<file path="config.mk">
export PLATFORM = ihp-sg13g2
export DESIGN_NAME = ccc_clock_monitor
export DESIGN_NICKNAME = d
export VERILOG_FILES = /design/src/rtl/ccc_clock_monitor.sv
export SDC_FILE = /design/constraint.sdc
export NUM_CORES = 1
export LEC_CHECK = 0
export ABC_CLOCK_PERIOD_IN_PS = 3200
export BUFFER_PORTS_ARGS = -buffer_cell sg13g2_buf_2
export CORE_UTILIZATION = 60
export DETAILED_ROUTE_END_ITERATION = 10
export GPL_TIMING_DRIVEN = 0
export PLACE_DENSITY_LB_ADDON = 0.05
export SLEW_MARGIN = 20
export SYNTH_ARGS = -nofsm -noshare
export SYNTH_HDL_FRONTEND = slang
export SYNTH_SLANG_ARGS = --single-unit
</file>
<file path="constraint.sdc">
create_clock -name PCLK -period 3.2 [get_ports PCLK]
set_clock_uncertainty 0.15 [all_clocks]
set_input_delay 0.32 -clock PCLK [delete_from_list [all_inputs] [get_ports PCLK]]
set_output_delay 0.32 -clock PCLK [all_outputs]
set_load 0.01 [all_outputs]
</file>
<file path="src/rtl/ccc_clock_monitor.sv">
// Frequency-band monitor for an MSS CCC generated clock, sampled in the PCLK domain.
// Counts mon_clk rising edges per fixed window, qualifies lock and flags loss of clock.
module ccc_clock_monitor #(
    parameter int WINDOW_CYCLES = 1000,
    parameter int CNT_W         = 16,
    parameter int MIN_EDGES     = 90,
    parameter int MAX_EDGES     = 110,
    parameter int LOCK_WINDOWS  = 4
) (
    input  logic             PCLK,
    input  logic             PRESERN,
    input  logic             enable,
    input  logic             mon_clk,
    input  logic             clear_lost,
    output logic             lock,
    output logic             lost,
    output logic [CNT_W-1:0] measured,
    output logic             meas_valid,
    output logic             in_band,
    output logic [1:0]       state
);

    localparam int WIN_W  = $clog2(WINDOW_CYCLES);
    localparam int GOOD_W = $clog2(LOCK_WINDOWS + 1);

    localparam logic [WIN_W-1:0]  WIN_LAST = WIN_W'(WINDOW_CYCLES - 1);
    localparam logic [GOOD_W-1:0] GOOD_MAX = GOOD_W'(LOCK_WINDOWS);
    localparam logic [CNT_W-1:0]  CNT_MAX  = '1;
    localparam logic [CNT_W-1:0]  MIN_V    = CNT_W'(MIN_EDGES);
    localparam logic [CNT_W-1:0]  MAX_V    = CNT_W'(MAX_EDGES);

    typedef enum logic [1:0] {
        IDLE   = 2'd0,
        ACQ    = 2'd1,
        LOCKED = 2'd2
    } state_t;

    state_t cur_state;
    state_t nxt_state;

    logic s1;
    logic s2;
    logic s3;
    logic rise;

    logic [WIN_W-1:0]  win_cnt;
    logic [WIN_W-1:0]  win_nxt;
    logic [CNT_W-1:0]  edge_cnt;
    logic [CNT_W-1:0]  edge_nxt;
    logic [CNT_W-1:0]  edge_inc;
    logic [GOOD_W-1:0] good_cnt;
    logic [GOOD_W-1:0] good_nxt;
    logic [GOOD_W-1:0] good_inc;
    logic [CNT_W-1:0]  meas_nxt;
    logic              mv_nxt;
    logic              ib_nxt;
    logic              lost_nxt;
    logic              lock_nxt;
    logic              set_lost;
    logic              win_end;
    logic              band_ok;

    assign rise  = s2 & ~s3;
    assign state = cur_state;

    // Saturating count including a rise seen in the current cycle
    always_comb begin
        edge_inc = edge_cnt;
        if (rise && (edge_cnt != CNT_MAX)) begin
            edge_inc = edge_cnt + CNT_W'(1);
        end
    end

    always_comb begin
        good_inc = good_cnt;
        if (good_cnt != GOOD_MAX) begin
            good_inc = good_cnt + GOOD_W'(1);
        end
    end

    assign win_end = (cur_state != IDLE) && (win_cnt == WIN_LAST);
    assign band_ok = (edge_inc >= MIN_V) && (edge_inc <= MAX_V);

    always_comb begin
        nxt_state = cur_state;
        win_nxt   = win_cnt;
        edge_nxt  = edge_cnt;
        good_nxt  = good_cnt;
        meas_nxt  = measured;
        mv_nxt    = 1'b0;
        ib_nxt    = in_band;
        set_lost  = 1'b0;

        if (!enable) begin
            nxt_state = IDLE;
            win_nxt   = '0;
            edge_nxt  = '0;
            good_nxt  = '0;
        end else begin
            unique case (cur_state)
                IDLE: begin
                    nxt_state = ACQ;
                    win_nxt   = '0;
                    edge_nxt  = '0;
                    good_nxt  = '0;
                end
                ACQ, LOCKED: begin
                    edge_nxt = edge_inc;
                    win_nxt  = win_cnt + WIN_W'(1);
                    if (win_end) begin
                        win_nxt  = '0;
                        edge_nxt = '0;
                        meas_nxt = edge_inc;
                        mv_nxt   = 1'b1;
                        ib_nxt   = band_ok;
                        if (band_ok) begin
                            good_nxt = good_inc;
                            if (good_inc == GOOD_MAX) begin
                                nxt_state = LOCKED;
                            end
                        end else begin
                            good_nxt = '0;
                            if (cur_state == LOCKED) begin
                                nxt_state = ACQ;
                                set_lost  = 1'b1;
                            end
                        end
                    end
                end
                default: begin
                    nxt_state = IDLE;
                    win_nxt   = '0;
                    edge_nxt  = '0;
                    good_nxt  = '0;
                end
            endcase
        end
    end

    // A new loss event takes priority over a firmware clear
    always_comb begin
        lost_nxt = lost;
        if (set_lost) begin
            lost_nxt = 1'b1;
        end else if (clear_lost) begin
            lost_nxt = 1'b0;
        end
    end

    assign lock_nxt = (nxt_state == LOCKED);

    always_ff @(posedge PCLK or negedge PRESERN) begin
        if (!PRESERN) begin
            s1         <= 1'b0;
            s2         <= 1'b0;
            s3         <= 1'b0;
            cur_state  <= IDLE;
            win_cnt    <= '0;
            edge_cnt   <= '0;
            good_cnt   <= '0;
            measured   <= '0;
            meas_valid <= 1'b0;
            in_band    <= 1'b0;
            lock       <= 1'b0;
            lost       <= 1'b0;
        end else begin
            s1         <= mon_clk;
            s2         <= s1;
            s3         <= s2;
            cur_state  <= nxt_state;
            win_cnt    <= win_nxt;
            edge_cnt   <= edge_nxt;
            good_cnt   <= good_nxt;
            measured   <= meas_nxt;
            meas_valid <= mv_nxt;
            in_band    <= ib_nxt;
            lock       <= lock_nxt;
            lost       <= lost_nxt;
        end
    end

endmodule
</file>
==> implementation parameters, run 1 <==
Parameter                              Value

Synth
  Share of the synthesized area in the top cell type ... 0.5661
  Sequential area share after synthesis ... 0.5661
  Cell count after synthesis ... ~260
  Post-synthesis cell type count ... 28
  Primary flip-flop cell chosen by synthesis mapping ... sg13g2_dfrbpq_1
  Count of warnings emitted by yosys ... 1
  Net count after synthesis ... between 200 and 300
  Cell taking the most area after synthesis ... sg13g2_dfrbpq_1
  Number of register bits inferred by synthesis ... 53
  Cell types with the highest counts after synthesis ... sg13g2_dfrbpq_1 (53), sg13g2_nor2_1 (35), sg13g2_nand2_1 (32), sg13g2_o21ai_1 (25)
  Largest cells by area after synthesis ... sg13g2_dfrbpq_1 (57%), sg13g2_nor2_1 (5.5%), sg13g2_nand2_1 (5.1%), sg13g2_o21ai_1 (4.9%), sg13g2_xnor2_1 (3.2%)
  Netlist area before placement ... 4587 um2
  Average footprint of a synthesized cell ... 17.37 um2
  Most frequent cell after synthesis ... sg13g2_dfrbpq_1

Placed design
  # port buffers ... 26
  Post-DP HPWL ... ~5600 um
  Instance count after placement with tap cells included ... slightly above 300
  Cell Area, Placed ... roughly 4900 um2
  Global placer's final weighted congestion ... 0.4622
  Minimum setup slack after placement ... 1.372 ns

Clock tree
  Max Root-Sink Buffers ... 2
  Buffer cell driving the clock tree root ... sg13g2_buf_4
  Number of H-tree levels ... 3
  Post-cts resize count ... 0
  TritonCTS clock tree ... done
  Clock buffer count from CTS ... 9
  Clock transition time at the flip-flop clock pins of the worst setup and hold paths ... ~0.05 ns
  CTS Sinks ... 53
  Worst skew pair latency ... 0.23 ns

Timing
  Min setup slack post-route ... ~1.4 ns
  Post-route setup TNS ... 0 ns
  Worst-margin pin slew ... between 0.4 and 0.5 ns
  Post-route minimum period ... ~1.8 ns
  Final setup violation count ... 0
  Final number of max-transition violations ... 0
  Slew Limit Headroom ... 0.8307
  Final worst path period share ... 0.5710
  Final count of hold timing violations ... 0
  Setup repair after global routing missed its margin ... no
  Pins over their fanout limit ... 0
  Peak Freq ... about 550 MHz

Floorplan
  Number of well taps ... 0
  Die span in y ... about 120 um
  Floorplan row count ... 22
  Die footprint ... between 10000 and 15000 um2
  Initial core utilization ... 0.6349
  Num ports ... 27
  Die span in x ... 122.4 um
  Core Region ... around 7200 um2

Global route
  GRT Resource Usage Total ... 0.06947
  Peak-usage layer in the global routing report ... Metal2
  Global Route Metal2 Usage ... 0.1747
  Global routing usage on Metal4 ... 0
  Largest net degree at the start of global routing ... 9
  Metal3 Track Usage GR ... 0.1112
  Vias in the first global route ... roughly 1.9k
  Number of antenna violations at the first check in global routing ... 0
  Global-route wire length before repair ... between 10000 and 15000 um
  Global route overflow ... 0

Worst setup path
  End of the worst register-to-register path ... good_cnt[0]$_DFFE_PN0P_
  Critical path start-end classification ... flip-flop to flip-flop
  CP Data Arrival Time ... approximately 1.8 ns
  Family with the most delay on the worst path ... simple AND/OR/NAND/NOR gates
  Startpoint type of the worst setup path ... flip-flop
  Reg-to-reg critical path startpoint ... edge_cnt[12]$_DFF_PN0_
  Worst R2R Setup Slack ... around 1.4 ns
  Highest fanout seen on the critical path ... 8
  Buffers & Inverters on Critical Path ... 0
  Nature of the critical path endpoint ... flip-flop
  Max incr delay on CP ... ~0.39 ns
  CP max-delay cell ... sg13g2_nor4_1
  Worst reg2reg path depth ... 7
  Data required time of the critical path ... ~3.2 ns
  CP Cell Sequence ... nand4_1, nor4_1, or2_1, o21ai_1, nor3_2, and2_1, a21o_1

Routing
  Detailed-router iteration count before antenna repair ... 4
  Routed WL ... about 7300 um
  Mean routed wirelength per cell ... 22.90 um
  Number of violations reported at the end of detailed-routing iteration 0 ... around 110
  Detail Route Antenna Nets ... 0
  Ratio of routed vias to standard cells ... ~6
  Routed vias ... a little under 2k
  DRC violations left ... 0

Final layout
  Antenna Cells ... 0
  Final layout net count ... approximately 320
  Non-filler instance count after layout ... 319
  Post-layout instance area ... between 5000 and 6000 um2
  Share of post-route cells with drive strength above 1 ... 0.1254
  Relative area change from synthesis to final layout ... 11.23%

Worst hold path
  Type of the most critical hold path ... flip-flop to flip-flop
  Cell depth of the worst hold path ... 0
  Endpoint of the worst hold path ... s2$_DFF_PN0_
  Hold Startpoint ... s1$_DFF_PN0_

Run status
  Run status ... finished, final reports clean

Power and ir drop
  Leak Pwr ... about 160 nW
  PD cells ... between 200 and 250 nW/um2
  Worst IR drop on VDD ... 1.446 mV

Job
  Max-cap violation count ... 0
## placed cells by master (no fill, tap or decap), types with 4 or more instances in the layout
cell,instances
sg13g2_a21oi_1,12
sg13g2_and2_1,6
sg13g2_and3_1,4
sg13g2_and4_1,4
sg13g2_buf_1,23
sg13g2_buf_2,27
sg13g2_buf_4,10
sg13g2_dfrbpq_1,53
sg13g2_inv_1,15
sg13g2_mux2_1,4
sg13g2_nand2_1,32
sg13g2_nand2b_1,4
sg13g2_nand3_1,8
sg13g2_nand4_1,6
sg13g2_nor2_1,35
sg13g2_nor2b_1,5
sg13g2_nor3_1,5
sg13g2_o21ai_1,25
sg13g2_or2_1,6
sg13g2_xnor2_1,10
sg13g2_xor2_1,10
## what timing repair did
action / CTS / global route
hold buffers: 0 / 1
endpoints found under the hold margin: 0 / 1
setup endpoints to repair: 0 / 0
setup buffers: 0 / 0
## power by group
group          total (W)  internal, W  switching (W)
sequential      0.000896     0.000894     0.00000185
clock           0.000242     0.000106       0.000136
combinational  0.0000236   0.00000737      0.0000162
## stage by stage
| stage | hold WS [ns] | utilization | power, W |
|---|---|---|---|
| global placement | 0.03501 | 0.6675 | 0.0009278 |
| global route | 0.05267 | 0.7062 | 0.001193 |
| detailed placement | 0.03905 | 0.6836 | 0.0009319 |
| CTS | 0.01256 | 0.7039 | 0.001168 |
| finish | 0.05073 | 0.7062 | 0.001162 |
| floorplan | 0.03358 | - | 0.0009156 |
## worst max-delay path by stage
stage | endpoint | from | cells after the start
CTS | good_cnt[0]$_DFFE_PN0P_ | edge_cnt[12]$_DFF_PN0_ | 7
global placement | good_cnt[1]$_DFFE_PN0P_ | edge_cnt[12]$_DFF_PN0_ | 7
global route | good_cnt[0]$_DFFE_PN0P_ | edge_cnt[12]$_DFF_PN0_ | 7
detailed placement | good_cnt[0]$_DFFE_PN0P_ | edge_cnt[12]$_DFF_PN0_ | 7
floorplan | good_cnt[0]$_DFFE_PN0P_ | edge_cnt[1]$_DFF_PN0_ | 8
finish | good_cnt[0]$_DFFE_PN0P_ | edge_cnt[12]$_DFF_PN0_ | 7
## state kept, by name, indices dropped and copies added, names as in the netlist
register / flops
edge_cnt: 16
good_cnt: 3
in_band: 1
lost: 1
meas_valid: 1
measured: 16
s1: 1
s2: 1
s3: 1
state: 2
win_cnt: 10
## final cells by class
type,instances,area [um2]
Multi-Input combinational cell,190,1851
Sequential cell,53,2596
Inverter,12,65.32
Timing Repair Buffer,43,368.3
Clock inverter,3,16.33
Clock buffer,9,130.6
Fill cell,335,2123
Buffer,9,74.39
## routing by layer
metal / up-vias / routed length (um)
Metal4: 0 / 84
Metal1: 1038 / -
Metal2: 870 / 3789
Metal5: - / 0
Metal3: 16 / 3431
## cell families (layout without fill, tap and decap cells)
kind of cell	Yosys count	count (layout)	share of synthesized area
DFF	53	53	0.5661
buffers and inverters	21	76	0.03046
muxes	4	4	0.01582
and+or+nand+nor	125	125	0.2405
xor gates and xnor gates	20	20	0.06329
AOI/OAI and AO/OA	41	41	0.08385
Note: power is estimated with default switching activity, not from simulation.
==> run 2, diff against run 1 <==
--- a/config.mk
+++ b/config.mk
@@ -5,9 +5,9 @@
 export SDC_FILE = /design/constraint.sdc
 export NUM_CORES = 1
 export LEC_CHECK = 0
-export ABC_CLOCK_PERIOD_IN_PS = 3200
+export ABC_CLOCK_PERIOD_IN_PS = 1700
 export BUFFER_PORTS_ARGS = -buffer_cell sg13g2_buf_2
-export CORE_UTILIZATION = 60
+export CORE_UTILIZATION = 58
 export DETAILED_ROUTE_END_ITERATION = 10
 export GPL_TIMING_DRIVEN = 0
 export PLACE_DENSITY_LB_ADDON = 0.05
==> constraint.sdc (replaced) <==
create_clock -name PCLK -period 1.7 [get_ports PCLK]
set_clock_uncertainty 0.15 [all_clocks]
set_input_delay 0.17 -clock PCLK [delete_from_list [all_inputs] [get_ports PCLK]]
set_output_delay 0.17 -clock PCLK [all_outputs]
set_load 0.01 [all_outputs]
==> implementation parameters, run 2 (synthesis gave the netlist of run 1 again) <==
Parameter                              Value

Final layout
  Top library cells by usage in the layout, fill and taps aside ... sg13g2_dfrbpq_1 (50), sg13g2_nor2_1 (35), sg13g2_nand2_1 (32), sg13g2_buf_2 (32), sg13g2_buf_1 (27)
  Number of fill cells in the layout ... roughly 380
  Final layout net count ... around 340
  Relative area change from synthesis to final layout ... 14.44%
  Biggest registers after layout ... edge_cnt (16), measured (16), win_cnt (10)
  Antenna Cells ... 0
  Most frequent standard cell in the layout excluding fill and tap cells ... sg13g2_dfrbpq_1
  Non-filler instance count after layout ... between 300 and 400
  Share of post-route cells with drive strength above 1 ... 0.1601

Clock tree
  TritonCTS clock tree ... done
  Number of H-tree levels ... 3
  Worst skew pair latency ... ~0.23 ns
  Clock transition time at the flip-flop clock pins of the worst setup and hold paths ... about 0.050 ns
  Clock buffer count from CTS ... 9
  Max Root-Sink Buffers ... 2
  Buffer cell driving the clock tree root ... sg13g2_buf_4
  CTS Sinks ... 53

Worst setup path
  Worst R2R Setup Slack ... 0.12 ns
  End of the worst register-to-register path ... state[1]$_DFF_PN0_
  CP Data Arrival Time ... 1.52 ns
  Worst reg2reg path depth ... 9
  Critical path start-end classification ... flip-flop to flip-flop
  Highest fanout seen on the critical path ... 7
  Reg-to-reg critical path startpoint ... edge_cnt[3]$_DFF_PN0_
  Data required time of the critical path ... ~1.6 ns
  Nature of the critical path endpoint ... flip-flop
  Startpoint type of the worst setup path ... flip-flop

Power and ir drop
  PD cells ... ~420 nW/um2
  Worst IR drop on VDD ... approximately 3.4 mV
  Leak Pwr ... 176.4 nW
  Total Power ... roughly 0.0022 W

Global route
  Global route overflow ... 0
  Global-route wire length before repair ... 12450 um
  Peak-usage layer in the global routing report ... Metal2
  Largest net degree at the start of global routing ... 9
  Vias in the first global route ... roughly 2.0k
  Global Route Metal2 Usage ... 0.1931
  GRT Resource Usage Total ... 0.07106
  Metal3 Track Usage GR ... 0.1032
  Number of antenna violations at the first check in global routing ... 0
  Global routing usage on Metal4 ... 0

Timing
  Final setup violation count ... 0
  Final worst path period share ... 0.9284
  Post-route minimum period ... ~1.6 ns
  Final count of hold timing violations ... 0
  Slew Limit Headroom ... 0.9017
  Worst-margin pin slew ... approximately 0.25 ns
  Pins over their fanout limit ... 0
  Final number of max-transition violations ... 0
  Post-route setup TNS ... 0 ns
  Setup repair after global routing missed its margin ... yes
  Peak Freq ... approximately 630 MHz

Floorplan
  Core Region ... between 7000 and 8000 um2
  Initial core utilization ... 0.5974
  Number of well taps ... 0
  Die span in y ... around 120 um
  Die span in x ... 123.9 um
  Num ports ... 27
  Die footprint ... around 15000 um2
  Floorplan row count ... 23

Routing
  Routed WL ... ~7500 um
  Routed vias ... around 2k
  Detailed-router iteration count before antenna repair ... 4
  Number of violations reported at the end of detailed-routing iteration 0 ... between 100 and 150
  DRC violations left ... 0
  Ratio of routed vias to standard cells ... 6.021
  Mean routed wirelength per cell ... ~23 um
  Detail Route Antenna Nets ... 0

Worst hold path
  Cell depth of the worst hold path ... 0
  Hold Startpoint ... s1$_DFF_PN0_
  Endpoint of the worst hold path ... s2$_DFF_PN0_
  Type of the most critical hold path ... flip-flop to flip-flop

Placed design
  Post-DP HPWL ... between 5000 and 6000 um
  # port buffers ... 26
  Global placer's final weighted congestion ... approximately 0.47
  Instance count after placement with tap cells included ... around 310

Job
  Max-cap violation count ... 0

Run status
  Run status ... finished, final reports clean
## run 2: stage by stage
step | hold slack (ns) | worst slack (ns) | cell area (um2) | utilization
2_1_floorplan | 0.03358 | 0.2154 | 4587 | -
3_3_place_gp | 0.03526 | -0.1245 | 4823 | 0.6281
3_5_place_dp | 0.03913 | -0.1232 | 4946 | 0.6441
4_1_cts | 0.05235 | 0.003590 | 5175 | 0.6739
5_1_grt | 0.05588 | -0.03862 | 5249 | 0.6836
6_report | 0.05081 | 0.1218 | 5249 | 0.6836
## run 2: layout make-up
cell class	count	area (um2)	share of cell area
buffer	9	74.39	0.01417
clock buffer	9	130.6	0.02489
clock inverter	3	16.33	0.003111
inverter	12	65.32	0.01244
sequential	53	2602	0.4957
multi-input combinational	190	1871	0.3564
timing repair buffer	55	489.9	0.09333
## run 2: how the worst max path moves through the flow
stage / from / endpoint / slack [ns] / cells past startpoint
detailed placement: edge_cnt[12]$_DFF_PN0_ / good_cnt[0]$_DFFE_PN0P_ / -0.12 / 7
finish: edge_cnt[3]$_DFF_PN0_ / state[1]$_DFF_PN0_ / 0.12 / 9
global route: s2$_DFF_PN0_ / good_cnt[1]$_DFFE_PN0P_ / -0.04 / 9
global placement: edge_cnt[12]$_DFF_PN0_ / good_cnt[1]$_DFFE_PN0P_ / -0.12 / 7
CTS: s2$_DFF_PN0_ / state[1]$_DFF_PN0_ / 0.004 / 9
floorplan: edge_cnt[1]$_DFF_PN0_ / good_cnt[0]$_DFFE_PN0P_ / 0.22 / 8
## run 2: worst max-delay path, cell delays in order, from the launching register on
cell and delay, ns:
sg13g2_dfrbpq_1 0.22, sg13g2_nand3_1 0.09, sg13g2_buf_4 0.11, sg13g2_nor3_2 0.14, sg13g2_buf_2 0.13, sg13g2_and3_1 0.13
sg13g2_a21oi_1 0.08, sg13g2_nor3_2 0.15, sg13g2_nand3_1 0.14, sg13g2_a21oi_1 0.10
## run 2: what timing repair did
action,CTS,global route
setup endpoints to repair,7,20
resized for setup,1,12
hold buffers,3,0
endpoints found under the hold margin,3,0
setup buffers,3,6
pin swaps,5,14
## run 2: metal layers
layer   wire length, um  vias up
Metal1                -     1072
Metal2             4166      886
Metal3             3196       35
Metal4              175        0
Metal5                0        -
## run 2: report_power, final
part	total, W	switching, W	internal (W)
clock	0.000461	0.000260	0.000201
combinational	0.0000480	0.0000310	0.0000170
sequential	0.00169	0.00000346	0.00168
==> run 3, diff against run 2 <==
--- a/config.mk
+++ b/config.mk
@@ -5,9 +5,9 @@
 export SDC_FILE = /design/constraint.sdc
 export NUM_CORES = 1
 export LEC_CHECK = 0
-export ABC_CLOCK_PERIOD_IN_PS = 1700
+export ABC_CLOCK_PERIOD_IN_PS = 1900
 export BUFFER_PORTS_ARGS = -buffer_cell sg13g2_buf_2
-export CORE_UTILIZATION = 58
+export CORE_UTILIZATION = 60
 export DETAILED_ROUTE_END_ITERATION = 10
 export GPL_TIMING_DRIVEN = 0
 export PLACE_DENSITY_LB_ADDON = 0.05
==> constraint.sdc (replaced) <==
create_clock -name PCLK -period 1.9 [get_ports PCLK]
set_clock_uncertainty 0.15 [all_clocks]
set_input_delay 0.19 -clock PCLK [delete_from_list [all_inputs] [get_ports PCLK]]
set_output_delay 0.19 -clock PCLK [all_outputs]
set_load 0.01 [all_outputs]
==> implementation parameters, run 3 (synthesis gave the netlist of run 1 again) <==
Parameter                              Value

Clock tree
  Buffer cell driving the clock tree root ... sg13g2_buf_4
  Max Root-Sink Buffers ... 2
  Clock transition time at the flip-flop clock pins of the worst setup and hold paths ... roughly 0.050 ns
  Worst skew pair latency ... between 0.2 and 0.25 ns
  TritonCTS clock tree ... done
  Clock buffer count from CTS ... 9
  CTS Sinks ... 53
  Number of H-tree levels ... 3

Worst setup path
  Startpoint type of the worst setup path ... flip-flop
  Most common cell on crit path ... sg13g2_nor3_2
  CP Data Arrival Time ... between 1.5 and 2 ns
  End of the worst register-to-register path ... good_cnt[0]$_DFFE_PN0P_
  Critical path start-end classification ... flip-flop to flip-flop
  Crit. path cell count ... 7
  CP max-delay cell ... sg13g2_dfrbpq_1
  Buffers & Inverters on Critical Path ... 0
  Worst reg2reg path depth ... 7
  Max incr delay on CP ... ~0.25 ns
  Family with the most delay on the worst path ... simple AND/OR/NAND/NOR gates
  Nature of the critical path endpoint ... flip-flop
  Highest fanout seen on the critical path ... 6
  CP Cell Sequence ... nand3_1, nor3_2, nand4_1, xnor2_1, nor3_2, and2_1, a21o_1
  Reg-to-reg critical path startpoint ... edge_cnt[4]$_DFF_PN0_
  Worst R2R Setup Slack ... about 0.15 ns
  Data required time of the critical path ... between 1.5 and 2 ns

Timing
  Min setup slack post-route ... between 0.1 and 0.15 ns
  Pins over their fanout limit ... 0
  Slew Limit Headroom ... 0.8995
  Post-route setup TNS ... 0 ns
  Final setup violation count ... 0
  Final number of max-transition violations ... 0
  Peak Freq ... about 570 MHz
  Post-route minimum period ... ~1.8 ns
  Final worst path period share ... 0.9211
  Final count of hold timing violations ... 0
  Setup repair after global routing missed its margin ... no
  Worst-margin pin slew ... roughly 0.25 ns

Final layout
  Utilization after layout ... 0.7142
  Number of fill cells in the layout ... approximately 330
  Non-filler instance count after layout ... 323
  Share of post-route cells with drive strength above 1 ... 0.1269
  Final layout net count ... between 300 and 400
  Most frequent standard cell in the layout excluding fill and tap cells ... sg13g2_dfrbpq_1
  Antenna Cells ... 0
  Top library cells by usage in the layout, fill and taps aside ... sg13g2_dfrbpq_1 (53), sg13g2_nor2_1 (35), sg13g2_nand2_1 (32)
  Relative area change from synthesis to final layout ... 12.50%
  Biggest registers after layout ... edge_cnt (16), measured (16), win_cnt (10)
  Post-layout instance area ... 5160 um2

Routing
  Wire length the detailed router placed on Metal2 ... between 3000 and 4000 um
  Total Metal3 wirelength after detailed routing ... about 3400 um
  Detailed-router iteration count before antenna repair ... 4
  Routed vias ... roughly 1.9k
  DRC violations left ... 0
  Highest metal used ... Metal4
  Amount of wire on Metal4 after detailed routing ... between 90 and 100 um
  Routed WL ... approximately 7400 um
  Detail Route Antenna Nets ... 0
  Mean routed wirelength per cell ... 22.85 um
  Ratio of routed vias to standard cells ... around 6.0
  Number of violations reported at the end of detailed-routing iteration 0 ... 70

Global route
  Global-route wire length before repair ... approximately 12000 um
  GRT Resource Usage Total ... 0.06967
  Vias in the first global route ... around 2.0k
  Number of antenna violations at the first check in global routing ... 0
  Global route overflow ... 0
  Largest net degree at the start of global routing ... 9

Power and ir drop
  PD cells ... about 380 nW/um2
  Worst IR drop on VDD ... approximately 2.4 mV
  Leak Pwr ... 154.8 nW

Worst hold path
  Endpoint of the worst hold path ... s2$_DFF_PN0_
  Hold Startpoint ... s1$_DFF_PN0_
  Type of the most critical hold path ... flip-flop to flip-flop
  Cell depth of the worst hold path ... 0

Run status
  Run status ... finished, final reports clean

Floorplan
  Core Region ... 7225 um2
  Die span in y ... between 100 and 150 um
  Die footprint ... ~15000 um2
  Floorplan row count ... 22
  Num ports ... 27
  Initial core utilization ... 0.6349
  Number of well taps ... 0
  Die span in x ... approximately 120 um

Placed design
  Minimum setup slack after placement ... slightly above 0.07 ns
  Global placer's final weighted congestion ... approximately 0.46
  # port buffers ... 26
  Cell Area, Placed ... 4939 um2
  Instance count after placement with tap cells included ... ~310
  Post-DP HPWL ... about 5600 um

Job
  Max-cap violation count ... 0
[run 3: area by class of cell]
cell class,count,area [um2],area share
sequential,53,2596,0.5032
inverter,12,65.32,0.01266
timing repair buffer,47,415.5,0.08052
clock inverter,3,16.33,0.003165
clock buffer,9,130.6,0.02532
buffer,9,74.39,0.01442
multi-input combinational,190,1862,0.3608
[run 3: how the worst max path moves through the flow]
stage	end	from	slack (ns)
5_1_grt	good_cnt[0]$_DFFE_PN0P_	edge_cnt[4]$_DFF_PN0_	0.04
3_5_place_dp	good_cnt[0]$_DFFE_PN0P_	edge_cnt[12]$_DFF_PN0_	0.07
2_1_floorplan	good_cnt[0]$_DFFE_PN0P_	edge_cnt[1]$_DFF_PN0_	0.42
6_report	good_cnt[0]$_DFFE_PN0P_	edge_cnt[4]$_DFF_PN0_	0.15
4_1_cts	good_cnt[0]$_DFFE_PN0P_	edge_cnt[12]$_DFF_PN0_	0.05
3_3_place_gp	good_cnt[1]$_DFFE_PN0P_	edge_cnt[12]$_DFF_PN0_	0.09
[run 3: stage by stage]
step / hold WS, ns / power [W]
2_1_floorplan: 0.03358 / 0.001542
3_3_place_gp: 0.03501 / 0.001563
3_5_place_dp: 0.03905 / 0.001570
4_1_cts: 0.05203 / 0.001971
5_1_grt: 0.05267 / 0.002012
6_report: 0.05076 / 0.001960
[run 3: metal layers]
layer,vias up,track usage
Metal4,0,0
Metal5,-,0
Metal3,26,0.1119
Metal2,865,0.1747
Metal1,1045,-
[run 3: report_power, final]
part           switching, W  internal, W
Sequential       0.00000310      0.00151
Combinational     0.0000277    0.0000146
Clock              0.000229     0.000179
[run 3: timing repair]
item                                    4_1_cts  5_1_grt
hold buffers                                  3        0
gates resized for setup                       0        1
setup buffers                                 0        2
endpoints found under the hold margin         4        0
endpoints found under the setup margin        0        6
